$ cat src/rtl/ssp_pkg.sv
// Shared types and constants for the SSP frame sequencer and its Rx deserializer.
package ssp_pkg;

  localparam int SSP_DATA_W = 8;

  // Wide enough to hold a count of 0..dataW inclusive.
  function automatic int sspCntWidth(input int dataW);
    return $clog2(dataW + 1);
  endfunction

  localparam int SSP_CNT_W = sspCntWidth(SSP_DATA_W);

  typedef enum logic [1:0] {IDLE, FRAME, SHIFT} tx_state_t;
  typedef enum logic       {WAIT, RECV}         rx_state_t;

endpackage

$ cat src/rtl/ssp_rx_deserializer.sv
// SSP receive path: detects serial clock rises, assembles MSB-first words and
// pushes them into the Rx FIFO, flagging an overrun when the FIFO is full.
module ssp_rx_deserializer
  import ssp_pkg::*;
#(
  parameter int DATA_W = SSP_DATA_W
) (
  input  logic              clk_i,
  input  logic              clear_i,
  input  logic              sclk_i,
  input  logic              fss_i,
  input  logic              rxd_i,
  input  logic              rxFull_i,
  output logic [DATA_W-1:0] rxData_o,
  output logic              push_o,
  output logic              ovr_o
);
  localparam int CntW = sspCntWidth(DATA_W);

  rx_state_t         stateQ, stateD;
  logic [DATA_W-2:0] shiftQ, shiftD;
  logic [CntW-1:0]   cntQ, cntD;
  logic [DATA_W-1:0] dataQ, dataD;
  logic              sclkPrevQ;
  logic              pushQ, pushD;
  logic              ovrQ, ovrD;
  logic              sclkRise;
  logic [DATA_W-1:0] word;

  assign sclkRise = sclk_i & ~sclkPrevQ;
  assign word     = {shiftQ, rxd_i};

  always_ff @(posedge clk_i) begin
    if (clear_i) begin
      stateQ    <= WAIT;
      shiftQ    <= '0;
      cntQ      <= '0;
      dataQ     <= '0;
      sclkPrevQ <= 1'b0;
      pushQ     <= 1'b0;
      ovrQ      <= 1'b0;
    end else begin
      stateQ    <= stateD;
      shiftQ    <= shiftD;
      cntQ      <= cntD;
      dataQ     <= dataD;
      sclkPrevQ <= sclk_i;
      pushQ     <= pushD;
      ovrQ      <= ovrD;
    end
  end

  // A frame sync seen on the last-bit rise keeps us in RECV for a back-to-back word.
  always_comb begin
    stateD = stateQ;
    shiftD = shiftQ;
    cntD   = cntQ;
    dataD  = dataQ;
    pushD  = 1'b0;
    ovrD   = 1'b0;
    case (stateQ)
      WAIT: begin
        if (sclkRise && fss_i) begin
          stateD = RECV;
          cntD   = '0;
        end
      end
      RECV: begin
        if (sclkRise) begin
          shiftD = word[DATA_W-2:0];
          cntD   = cntQ + 1'b1;
          if (cntQ == CntW'(DATA_W - 1)) begin
            cntD = '0;
            if (rxFull_i) begin
              ovrD = 1'b1;
            end else begin
              dataD = word;
              pushD = 1'b1;
            end
            stateD = fss_i ? RECV : WAIT;
          end
        end
      end
      default: stateD = WAIT;
    endcase
  end

  assign rxData_o = dataQ;
  assign push_o   = pushQ;
  assign ovr_o    = ovrQ;

endmodule

$ cat src/rtl/ssp_frame_sequencer.sv
// SSP serial-side sequencer: PCLK/2 serial clock, Tx framing and MSB-first shifting,
// Rx via ssp_rx_deserializer. Define SSP_LOOPBACK_EN to feed Rx from the Tx pins.
module ssp_frame_sequencer
  import ssp_pkg::*;
#(
  parameter int DATA_W = SSP_DATA_W
) (
  input  logic              PCLK,
  input  logic              CLEAR,
  input  logic [DATA_W-1:0] TxDATA,
  input  logic              TxEMPTY,
  output logic              TxLOGICWRITE,
  input  logic              RxFULL,
  output logic [DATA_W-1:0] RxDATA,
  output logic              RxLOGICWRITE,
  output logic              RX_OVR,
  input  logic              SSPCLKIN,
  input  logic              SSPFSSIN,
  input  logic              SSPRXD,
  output logic              SSPCLKOUT,
  output logic              SSPFSSOUT,
  output logic              SSPTXD,
  output logic              SSPOE_B
);
  localparam int CntW = sspCntWidth(DATA_W);

  tx_state_t         txStateQ, txStateD;
  logic [DATA_W-1:0] shiftQ, shiftD;
  logic [CntW-1:0]   bitCntQ, bitCntD;
  logic              clkOutQ;
  logic              fssQ, fssD;
  logic              txdQ, txdD;
  logic              oeBQ, oeBD;
  logic              popQ, popD;
  logic              tailQ, tailD;
  logic              rise;
  logic              rxClk, rxFss, rxSd;

  assign rise = ~clkOutQ;

  always_ff @(posedge PCLK) begin
    if (CLEAR) begin
      txStateQ <= IDLE;
      shiftQ   <= '0;
      bitCntQ  <= '0;
      clkOutQ  <= 1'b0;
      fssQ     <= 1'b0;
      txdQ     <= 1'b0;
      oeBQ     <= 1'b1;
      popQ     <= 1'b0;
      tailQ    <= 1'b0;
    end else begin
      txStateQ <= txStateD;
      shiftQ   <= shiftD;
      bitCntQ  <= bitCntD;
      clkOutQ  <= ~clkOutQ;
      fssQ     <= fssD;
      txdQ     <= txdD;
      oeBQ     <= oeBD;
      popQ     <= popD;
      tailQ    <= tailD;
    end
  end

  // tailQ marks the extra period that holds the final bit before the line is released.
  always_comb begin
    txStateD = txStateQ;
    shiftD   = shiftQ;
    bitCntD  = bitCntQ;
    fssD     = fssQ;
    txdD     = txdQ;
    oeBD     = oeBQ;
    popD     = 1'b0;
    tailD    = tailQ;
    case (txStateQ)
      IDLE: begin
        if (rise && !TxEMPTY) begin
          fssD     = 1'b1;
          shiftD   = TxDATA;
          popD     = 1'b1;
          txStateD = FRAME;
        end
      end
      FRAME: begin
        if (!rise) begin
          oeBD = 1'b0;
        end else begin
          fssD     = 1'b0;
          txdD     = shiftQ[DATA_W-1];
          shiftD   = {shiftQ[DATA_W-2:0], 1'b0};
          bitCntD  = CntW'(1);
          txStateD = SHIFT;
        end
      end
      SHIFT: begin
        if (rise) begin
          if (bitCntQ == CntW'(DATA_W)) begin
            tailD = 1'b1;
          end else begin
            txdD    = shiftQ[DATA_W-1];
            shiftD  = {shiftQ[DATA_W-2:0], 1'b0};
            bitCntD = bitCntQ + 1'b1;
            if (bitCntQ == CntW'(DATA_W - 1) && !TxEMPTY) begin
              shiftD   = TxDATA;
              popD     = 1'b1;
              fssD     = 1'b1;
              bitCntD  = '0;
              txStateD = FRAME;
            end
          end
        end else if (tailQ) begin
          oeBD     = 1'b1;
          txdD     = 1'b0;
          tailD    = 1'b0;
          bitCntD  = '0;
          txStateD = IDLE;
        end
      end
      default: txStateD = IDLE;
    endcase
  end

`ifdef SSP_LOOPBACK_EN
  assign rxClk   = clkOutQ;
  assign rxFss   = fssQ;
  assign rxSd    = txdQ;
  assign SSPOE_B = 1'b1;
`else
  assign rxClk   = SSPCLKIN;
  assign rxFss   = SSPFSSIN;
  assign rxSd    = SSPRXD;
  assign SSPOE_B = oeBQ;
`endif

  ssp_rx_deserializer #(
    .DATA_W(DATA_W)
  ) uRx (
    .clk_i   (PCLK),
    .clear_i (CLEAR),
    .sclk_i  (rxClk),
    .fss_i   (rxFss),
    .rxd_i   (rxSd),
    .rxFull_i(RxFULL),
    .rxData_o(RxDATA),
    .push_o  (RxLOGICWRITE),
    .ovr_o   (RX_OVR)
  );

  assign TxLOGICWRITE = popQ;
  assign SSPCLKOUT    = clkOutQ;
  assign SSPFSSOUT    = fssQ;
  assign SSPTXD       = txdQ;

endmodule
$ cat config.mk
export PLATFORM = ihp-sg13g2
export DESIGN_NAME = ssp_frame_sequencer
export DESIGN_NICKNAME = d
export VERILOG_FILES = /design/src/rtl/ssp_pkg.sv /design/src/rtl/ssp_rx_deserializer.sv /design/src/rtl/ssp_frame_sequencer.sv
export SDC_FILE = /design/constraint.sdc
export NUM_CORES = 1
export LEC_CHECK = 0
export BUFFER_PORTS_ARGS = -buffer_cell sg13g2_buf_4
export CAP_MARGIN = 20
export CORE_MARGIN = 17
export CORE_UTILIZATION = 62
export CTS_CLUSTER_SIZE = 5
export DETAILED_ROUTE_END_ITERATION = 8
export HOLD_SLACK_MARGIN = 0.06
export PLACE_DENSITY = 0.88
export SYNTH_ARGS = -nofsm -noshare
export SYNTH_HDL_FRONTEND = slang
export SYNTH_HIERARCHICAL = 1
export SYNTH_SLANG_ARGS = --single-unit
$ cat constraint.sdc
create_clock -name PCLK -period 1.75 [get_ports PCLK]
set_clock_uncertainty 0.05 [all_clocks]
set_input_delay 0.0875 -clock PCLK [delete_from_list [all_inputs] [get_ports PCLK]]
set_output_delay 0.0875 -clock PCLK [all_outputs]
set_load 0.005 [all_outputs]
==> impl_metrics.ini, run 1 <==
[timing]
tightest_slew_ps = 449
finalCritPeriodShare = 0.889
clock.fmax_mhz = 643
fanout_violations = 0
grt_setup_unrepaired = no
max-slew-margin-rel = 0.821
fin_crit_ps = 1560
final-max-slew-violation-count = 0
hold_violations = 0
finalSetupTns_ps = 0
final-setup-viol-count = 0

[global_route]
grt_first_pass_wirelength_um = 11800
grt_usage = 0.0831
grt_util_metal3 = 0.113
grt_pass1_vias = 1936
grt_max_degree = 9
grt_use_metal4 = 0.00626
overflow = 0
grt_antenna_before_repair = 0
globalRoute.busiestLayer = Metal2
grtUsagemetal2 = 0.227

[routing]
wirelength_um = 7550
drt_iter0_drc = 130
routedWlPerCell_um = 21.8
routed-via-count = 1955
viasPerCell = 5.63
detail-route-antenna-nets = 0
first_pass_iters = 4
remaining_drc_errors = 0

[clocking]
cts_tree = done
max-clock-path-buffers = 2
cts_max_level = 3
cts_sinks = 43
root_buffer = buf_4
cts_resized = 0
clk_latency_ps = 220
cts.clk_slew.worst_paths_ps = 50
cts_buffers = 9

[floorplanning]
fp.dieW_um = 115
die_area_mm2 = 0.0131
rows = 20
coreArea_mm2 = 0.00606
io_pins = 30
nWellTaps = 0
start_util = 0.664
die_height_um = 115

[worst_setup_path]
rr_startpoint = SSPCLKOUT
crit_path_start = SSPCLKOUT
arrival_ps = 1570
start_kind = flip-flop
cp.required_ps = 1760
worstSetupPathType = flip-flop to flip-flop
cp-end-kind = flip-flop
cp_max_fo = 8

[finish]
fin_nets = 359
drive_gt1_frac = 0.118
n_fill_cell = 228
syn2layout_area_growth_pct = 26.7
n_antenna_cell = 0

[yosys]
synth_common_cells = 43 x dfrbpq_1, 29 x a21oi_1, 26 x nor2b_1, 23 x nand2_1
yosys.area.top_type_share = 0.523
ys_seq_area_frac = 0.523
ys_warn_count = 4
synth-seq-cells = 43
synth_ff_type = dfrbpq_1
avgSynthCellArea_um2 = 16.4
synthTopCellsByArea = dfrbpq_1 52%, a21oi_1 6.5%, nor2b_1 5.9%, nand2_1 4.1%, mux2_1 3.6%
synthCells = 246
synthesis.area_mm2 = 0.00403
synth_most_common_cell = dfrbpq_1
ys_types = 30
synth_top_area_cell = dfrbpq_1

[power]
p_leak_nw = 93.2
power.total_mw = 1.98
ir_drop_mv = 3.98
power_density_mw_per_mm2 = 389

[placement]
port_buffers = 29
place_congestion = 0.467
post-dp-hpwl_um = 5050

[run_status]
status = completed

[hold_path]
hp-start = TxDATA[4]
hold_path_class = input pin to flip-flop

[run]
timing.max_cap.violations = 0
kinds of logic (layout without fill, tap and decap cells):
family | after synthesis | count (layout) | share of synthesized area
flops | 43 | 43 | 0.523
xor+xnor | 1 | 1 | 0.00361
simple gates | 110 | 110 | 0.246
other cells | 2 | 43 | 0.00361
mux | 8 | 8 | 0.0361
buf+inv | 29 | 89 | 0.0559
compound gates | 53 | 53 | 0.132
per-stage QoR:
step / instance area, um^2 / worst slack (ps) / cells / hold WS (ps) / util
5_1_grt: 5100 / 45.7 / 347 / 96.5 / 0.842
6_report: 5100 / 195 / 347 / 98.9 / 0.842
2_1_floorplan: 4320 / 652 / 287 / 98.0 / -
3_3_place_gp: 4730 / 467 / 320 / 194 / 0.781
4_1_cts: 5100 / 320 / 347 / 85.2 / 0.842
3_5_place_dp: 4730 / 336 / 320 / 202 / 0.781
layer usage:
layer	vias to the layer above	wire [um]
Metal5	-	0
Metal4	0	332
Metal2	865	4170
Metal3	58	3040
Metal1	1032	-
final cells by class:
type                    count  area (um^2)  area share
multi-input cells         172         1680       0.329
repair buffers             60          764       0.150
tie cells                  43          312      0.0612
flip-flops and latches     43         2110       0.413
clock inverters             5         27.2     0.00533
inverters                  15         81.6      0.0160
clock buffers               9          131      0.0256
flip-flops by register name, indices dropped and copies added, names as in the netlist, 2 cells and up:
register,cells
uRx/cntQ,4
txStateQ,2
uRx/rxData_o,8
uRx/shiftQ,7
shiftQ,8
bitCntQ,4
report_power, final:
| part | switching [mW] | internal (mW) |
|---|---|---|
| combinational | 0.0999 | 0.0777 |
| sequential | 0.0206 | 1.37 |
| clock | 0.221 | 0.198 |
| total | 0.341 | 1.64 |
path summary, 6_finish.rpt:
path	slack (ps)	depth (start not counted)	endpoint
min reg2reg	240	2	uRx/cntQ[3]
max	190	6	shiftQ[3]
min	100	4	shiftQ[4]
max reg2reg	190	6	shiftQ[3]
worst max-delay path: stages, from the launching register on:
cell and delay [ps]:
dfrbpq_1 270, inv_1 100, and2_1 150, a22oi_1 280, buf_1 240, a21oi_1 80, a221oi_1 220
cell usage in the layout, fill, tap and decap left out:
cell type	synthesis	routed
dfrbpq_1	43	43
nand3b_1	2	2
a22oi_1	3	3
nand2b_1	7	7
nor4_1	2	2
o21ai_1	13	13
inv_1	15	20
nand3_1	15	15
or4_1	2	2
buf_4	1	38
tiehi	2	43
a221oi_1	8	8
nand2_1	23	23
nor4_2	1	1
nor2b_2	1	1
nor3_1	6	6
dlygate4sd3_1	0	13
and2_1	5	5
a21oi_1	29	29
nand4_1	2	2
xnor2_1	1	1
nor2b_1	26	26
nor2_1	11	11
and3_1	1	1
nand2b_2	1	1
buf_1	10	18
or3_1	1	1
mux2_1	8	8
or2_1	4	4
timing repair:
action	in CTS	in global routing
setup buffers	0	0
hold buffers	13	0
endpoints found under the hold margin	13	0
No activity file was read; power rests on OpenSTA's default activity.
==> run 2: changes to the inputs <==
- CORE_UTILIZATION: 62 -> 61
- CTS_CLUSTER_SIZE: 5 -> default
- PLACE_DENSITY: 0.88 -> 0.87
- SYNTH_HIERARCHICAL: 1 -> default
==> run 2 against run 1 <==
  * Core utilization fell by 2.6 points
  * Area after synthesis fell by 4.5%
  * Design area fell by 4.9%
  * Sequential share of layout area rose by 2.1 points
  * Register-to-register slack improved by 200 ps
  * Flip-flop and latch count did not move
  * Largest cell class unchanged
  * Largest power group unchanged
==> impl_metrics.ini, run 2 <==
[timing]
final-setup-viol-count = 0
finalCritPeriodShare = 0.775
finalSetupTns_ps = 0
fanout_violations = 0
fin_crit_ps = 1360
max-slew-margin-rel = 0.829
hold_violations = 0
fin_hold_ws_ps = 147
grt_setup_unrepaired = no
final-max-slew-violation-count = 0
clock.fmax_mhz = 737
tightest_slew_ps = 430

[floorplanning]
start_util = 0.646
die_height_um = 113
die_area_mm2 = 0.0129
fp.dieW_um = 113
rows = 20
nWellTaps = 0
io_pins = 30
coreArea_mm2 = 0.00595

[power]
ir_drop_mv = 5.75
p_sw_frac = 0.182
p_comb_frac = 0.106
p_clk_frac = 0.205
p_leak_nw = 96.6
power.switching_mw = 0.376
intPower_mw = 1.69
seq_power_share = 0.689
power.total_mw = 2.07
power_density_mw_per_mm2 = 426

[routing]
first_pass_iters = 4
detail-route-antenna-nets = 0
wl_metal3_um = 2710
routedWlPerCell_um = 20.1
viasPerCell = 5.56
wl_metal4_um = 159
drt_iter0_drc = 103
wirelength_um = 6560
wirelength_metal2_um = 3700
remaining_drc_errors = 0
routed-via-count = 1817

[clocking]
cts_buffers = 9
cts_sinks = 43
cts_resized = 0
cts.clk_slew.worst_paths_ps = 50
clk_latency_ps = 220
cts_max_level = 3
max-clock-path-buffers = 2
cts_tree = done
root_buffer = buf_4

[placement]
post-dp-hpwl_um = 4840
port_buffers = 29
place_congestion = 0.481
dpl-instance-area_mm2 = 0.00448

[yosys]
avgSynthCellArea_um2 = 16.6
synthCells = 231
synth-seq-cells = 43
synth_ff_type = dfrbpq_1
ys_warn_count = 1
ys_types = 32
synthTopCellsByArea = dfrbpq_1 55%, a21oi_1 7.8%, nand2_1 7.2%, a221oi_1 4.2%, nand3_1 3.1%
ys_seq_area_frac = 0.548
synth_common_cells = 43 x dfrbpq_1, 38 x nand2_1, 33 x a21oi_1, 15 x inv_1, 15 x nor2_1
synth_top_area_cell = dfrbpq_1
synthesis.area_mm2 = 0.00384
synth_most_common_cell = dfrbpq_1
yosys.area.top_type_share = 0.548

[finish]
finalInstanceArea_mm2 = 0.00485
syn2layout_area_growth_pct = 26.2
n_antenna_cell = 0
drive_gt1_frac = 0.135
n_fill_cell = 254
fin_nets = 339
mostFrequentLayoutCells = 43 x dfrbpq_1, 43 x tiehi, 38 x nand2_1, 38 x buf_4, 33 x a21oi_1

[hold_path]
hold_path_class = input pin to flip-flop

[global_route]
grt_usage = 0.0765
grt_max_degree = 9
grt_pass1_vias = 1891
grt_first_pass_wirelength_um = 11200
overflow = 0
grt_antenna_before_repair = 0

[run_status]
status = completed

[worst_setup_path]
cp-end-kind = flip-flop
cp_max_fo = 8
worstSetupPathType = flip-flop to flip-flop
cp.required_ps = 1770
start_kind = flip-flop
arrival_ps = 1380

[run]
timing.max_cap.violations = 0
[run 2: timing repair]
item,in CTS,in global routing
endpoints found under the hold margin,14,1
setup buffers,0,0
hold buffers,12,1
[run 2: layout make-up]
cell class / instances / area [um^2] / share of cell area
Clock inverter: 5 / 27.2 / 0.00561
Clock buffer: 9 / 131 / 0.0269
Inverter: 15 / 81.6 / 0.0168
Multi-Input combinational cell: 158 / 1480 / 0.304
Sequential cell: 43 / 2110 / 0.434
Timing Repair Buffer: 54 / 720 / 0.148
Tie cell: 43 / 312 / 0.0643
[run 2: worst paths after layout]
kind         depth (start not counted)   startpoint  slack [ps]           to
max reg2reg                          5   bitCntQ[0]         390    shiftQ[1]
min                                  4    TxDATA[5]         150    shiftQ[5]
max                                  5   bitCntQ[0]         390    shiftQ[1]
min reg2reg                          2  uRx.cntQ[3]         240  uRx.cntQ[3]
[run 2: cell families after synthesis]
logic type | after synthesis | synth area share
XOR/XNOR | 1 | 0.00378
multiplexers | 2 | 0.00944
other | 1 | 0.00189
flip-flops | 43 | 0.548
buffers and inverters | 29 | 0.0665
AND/OR/NAND/NOR | 98 | 0.218
AO/OA/AOI/OAI | 57 | 0.152
[run 2: power groups by stage]
| stage | clock network (mW) | registers [mW] | logic (mW) |
|---|---|---|---|
| floorplan | 0 | 1.43 | 0.165 |
| detailed placement | 0 | 1.44 | 0.196 |
| global placement | 0 | 1.44 | 0.190 |
| finish | 0.423 | 1.42 | 0.220 |
| CTS | 0.432 | 1.42 | 0.213 |
| global route | 0.474 | 1.43 | 0.245 |
[run 2: stage by stage]
| stage | std cells | worst slack [ps] | util |
|---|---|---|---|
| finish | 327 | 393 | 0.816 |
| global placement | 300 | 479 | 0.753 |
| detailed placement | 300 | 442 | 0.753 |
| global route | 327 | 278 | 0.816 |
| CTS | 326 | 421 | 0.813 |
| floorplan | 273 | 636 | - |
[run 2: worst max-delay path: stages, from the launching register on]
cell and delay, ps:
dfrbpq_1 260, nand3_1 170, or4_1 310, nand2_2 140
a21oi_1 100, a221oi_1 170
[run 2: metal layers]
metal	GRT usage	part of all wire
Metal2	0.207	0.56
Metal3	0.110	0.41
Metal4	0	0.024
Metal5	0	0
==> run 3: changes to the inputs <==
- ABC_AREA: default -> 1
- CORE_UTILIZATION: 61 -> 57
- PLACE_DENSITY: 0.87 -> 0.82
- clock period: 1.75 -> 1.3 ns (I/O delays scaled with it)
==> run 3 against run 2 <==
  * Register-to-register slack got worse by 300 ps
  * Power rose by 31%
  * Via count rose by 0.17%
  * Area after synthesis fell by 0.76%
  * First-iteration DRC count rose by 7.8%
  * Synthesized cell count rose by 8.7%
  * Critical path depth rose by 4
  * Wire length fell by 3.8%
  * Flip-flop and latch count did not move
  * Hold slack improved by 2.0 ps
  * Fmax rose by 13%
  * Clock power rose by 32%
  * Critical endpoint is now shiftQ[4]
  * Largest cell class unchanged
  * Highest routed layer unchanged
==> impl_metrics.ini, run 3 <==
[worst_setup_path]
crit_buf_inv = 2
cp.required_ps = 1360
cp_max_fo = 8
crit_chain = inv_1 > nor2_2 > nand2_1 > nand2_2 > nor2_2 > buf_2 > nand2_1 > nor2b_1 > nor2_1
worstSetupPathType = flip-flop to flip-flop
arrival_ps = 1270
critPathSlowestCell = dfrbpq_1
cp-end-kind = flip-flop
start_kind = flip-flop
slowest_delay_ps = 220
critical-path-top-delay-family = simple AND/OR/NAND/NOR gates

[yosys]
synth_ff_type = dfrbpq_1
ys_types = 25
synth_common_cells = 49 x nand2_1, 43 x dfrbpq_1, 31 x o21ai_1, 30 x inv_1, 29 x a21oi_1
synth_top_area_cell = dfrbpq_1
avgSynthCellArea_um2 = 15.2
ys_warn_count = 1
synth_most_common_cell = nand2_1
synthCells = 251
synthesis.area_mm2 = 0.00382
synthTopCellsByArea = dfrbpq_1 55%, nand2_1 9.3%, o21ai_1 7.4%, a21oi_1 6.9%, inv_1 4.3%
synth-seq-cells = 43
yosys.area.top_type_share = 0.552
ys_seq_area_frac = 0.552

[routing]
wirelength_metal2_um = 3830
first_pass_iters = 4
viasPerCell = 5.07
routed-via-count = 1820
drt_iter0_drc = 111
remaining_drc_errors = 0
wl_metal4_um = 120
detail-route-antenna-nets = 0
wirelength_um = 6320
routedWlPerCell_um = 17.6
wl_metal3_um = 2360

[global_route]
grt_antenna_before_repair = 0
overflow = 0
grt_util_metal3 = 0.0930
grt_use_metal4 = 0
grtUsagemetal2 = 0.194
grt_max_degree = 9
globalRoute.busiestLayer = Metal2
grt_pass1_vias = 1761
grt_usage = 0.0683
grt_first_pass_wirelength_um = 10300

[floorplanning]
fp.dieW_um = 116
io_pins = 30
start_util = 0.593
die_height_um = 116
coreArea_mm2 = 0.00644
die_area_mm2 = 0.0134
rows = 21
nWellTaps = 0

[clocking]
max-clock-path-buffers = 2
cts.clk_slew.worst_paths_ps = 40
root_buffer = buf_4
cts_sinks = 43
cts_tree = done
cts_buffers = 9
cts_max_level = 3
clk_latency_ps = 230

[run_status]
status = completed

[finish]
post-route-util = 0.770
finalInstanceArea_mm2 = 0.00496
fin_nets = 371
syn2layout_area_growth_pct = 29.9
drive_gt1_frac = 0.142
layout_commonest_cell = nand2_1
mostFrequentLayoutCells = 49 x nand2_1, 43 x tiehi, 42 x dfrbpq_1
n_antenna_cell = 0

[timing]
clock.fmax_mhz = 830
fanout_violations = 0
max-slew-margin-rel = 0.915
fin_crit_ps = 1210
setup_slack_ps = 94.5
grt_setup_unrepaired = no
finalSetupTns_ps = 0
final-max-slew-violation-count = 0
hold_violations = 0
final-setup-viol-count = 0
tightest_slew_ps = 214
finalCritPeriodShare = 0.927

[power]
ir_drop_mv = 7.31
power_density_mw_per_mm2 = 544
p_leak_nw = 119
power.total_mw = 2.70

[hold_path]
hold_path_class = input pin to flip-flop

[placement]
port_buffers = 29
dpl-instance-area_mm2 = 0.00456
post-dp-hpwl_um = 4750
place_congestion = 0.489
post-place-ws_ps = 110

[run]
timing.max_cap.violations = 0
-- run 3: cell count changes after synthesis, moves of 7 or more --
cell	delta
nand2_1	+11
nand3_1	-7
inv_1	+15
nor2_1	+7
nor2b_1	+7
a221oi_1	-10
o21ai_1	+23
-- run 3: layer usage --
| metal | share of wire | up-vias |
|---|---|---|
| Metal5 | 0 | - |
| Metal4 | 0.019 | 0 |
| Metal3 | 0.37 | 32 |
| Metal2 | 0.61 | 778 |
| Metal1 | - | 1010 |
-- run 3: path summary, 6_finish.rpt --
kind | startpoint | endpoint | slack (ps) | depth (start not counted)
max | txStateQ[0] | shiftQ[4] | 90 | 9
max reg2reg | txStateQ[0] | shiftQ[4] | 90 | 9
min reg2reg | uRx.cntQ[3] | uRx.cntQ[3] | 230 | 1
min | TxEMPTY | shiftQ[0] | 150 | 6
-- run 3: stage by stage --
| stage | hold WS (ps) | cells |
|---|---|---|
| floorplan | 115 | 293 |
| global placement | 157 | 329 |
| detailed placement | 156 | 329 |
| CTS | 138 | 356 |
| global route | 174 | 359 |
| finish | 149 | 359 |
-- run 3: what timing repair did --
action | CTS | global route
hold endpoints to repair | 16 | 0
setup endpoints to repair | 0 | 2
setup buffers | 0 | 3
hold buffers | 13 | 0
gates resized for setup | 0 | 1
-- run 3: worst register-to-register path: stages (launching register included) --
cell,delay (ps)
dfrbpq_1,220
inv_1,60
nor2_2,60
nand2_1,100
nand2_2,90
nor2_2,140
buf_2,160
nand2_1,80
nor2b_1,90
nor2_1,50
-- run 3: layout make-up --
class	instances	area, um^2
fill	291	1480
sequential	43	2110
inverter	32	178
multi-input combinational	167	1440
tie	43	312
clock buffer	9	131
clock inverter	5	27.2
timing repair buffer	60	766
-- run 3: cell families (layout without fill, tap and decap cells) --
family	count (synthesis)	count (layout)	share of synthesized area
compound gates	62	62	0.150
xor+xnor	1	1	0.00380
buf+inv	40	106	0.0699
flops	43	43	0.552
other cells	1	43	0.00190
simple gates	104	104	0.222
-- run 3: where the power goes --
group,switching [mW],internal (mW)
Combinational,0.134,0.117
Clock,0.291,0.266
Sequential,0.0293,1.86
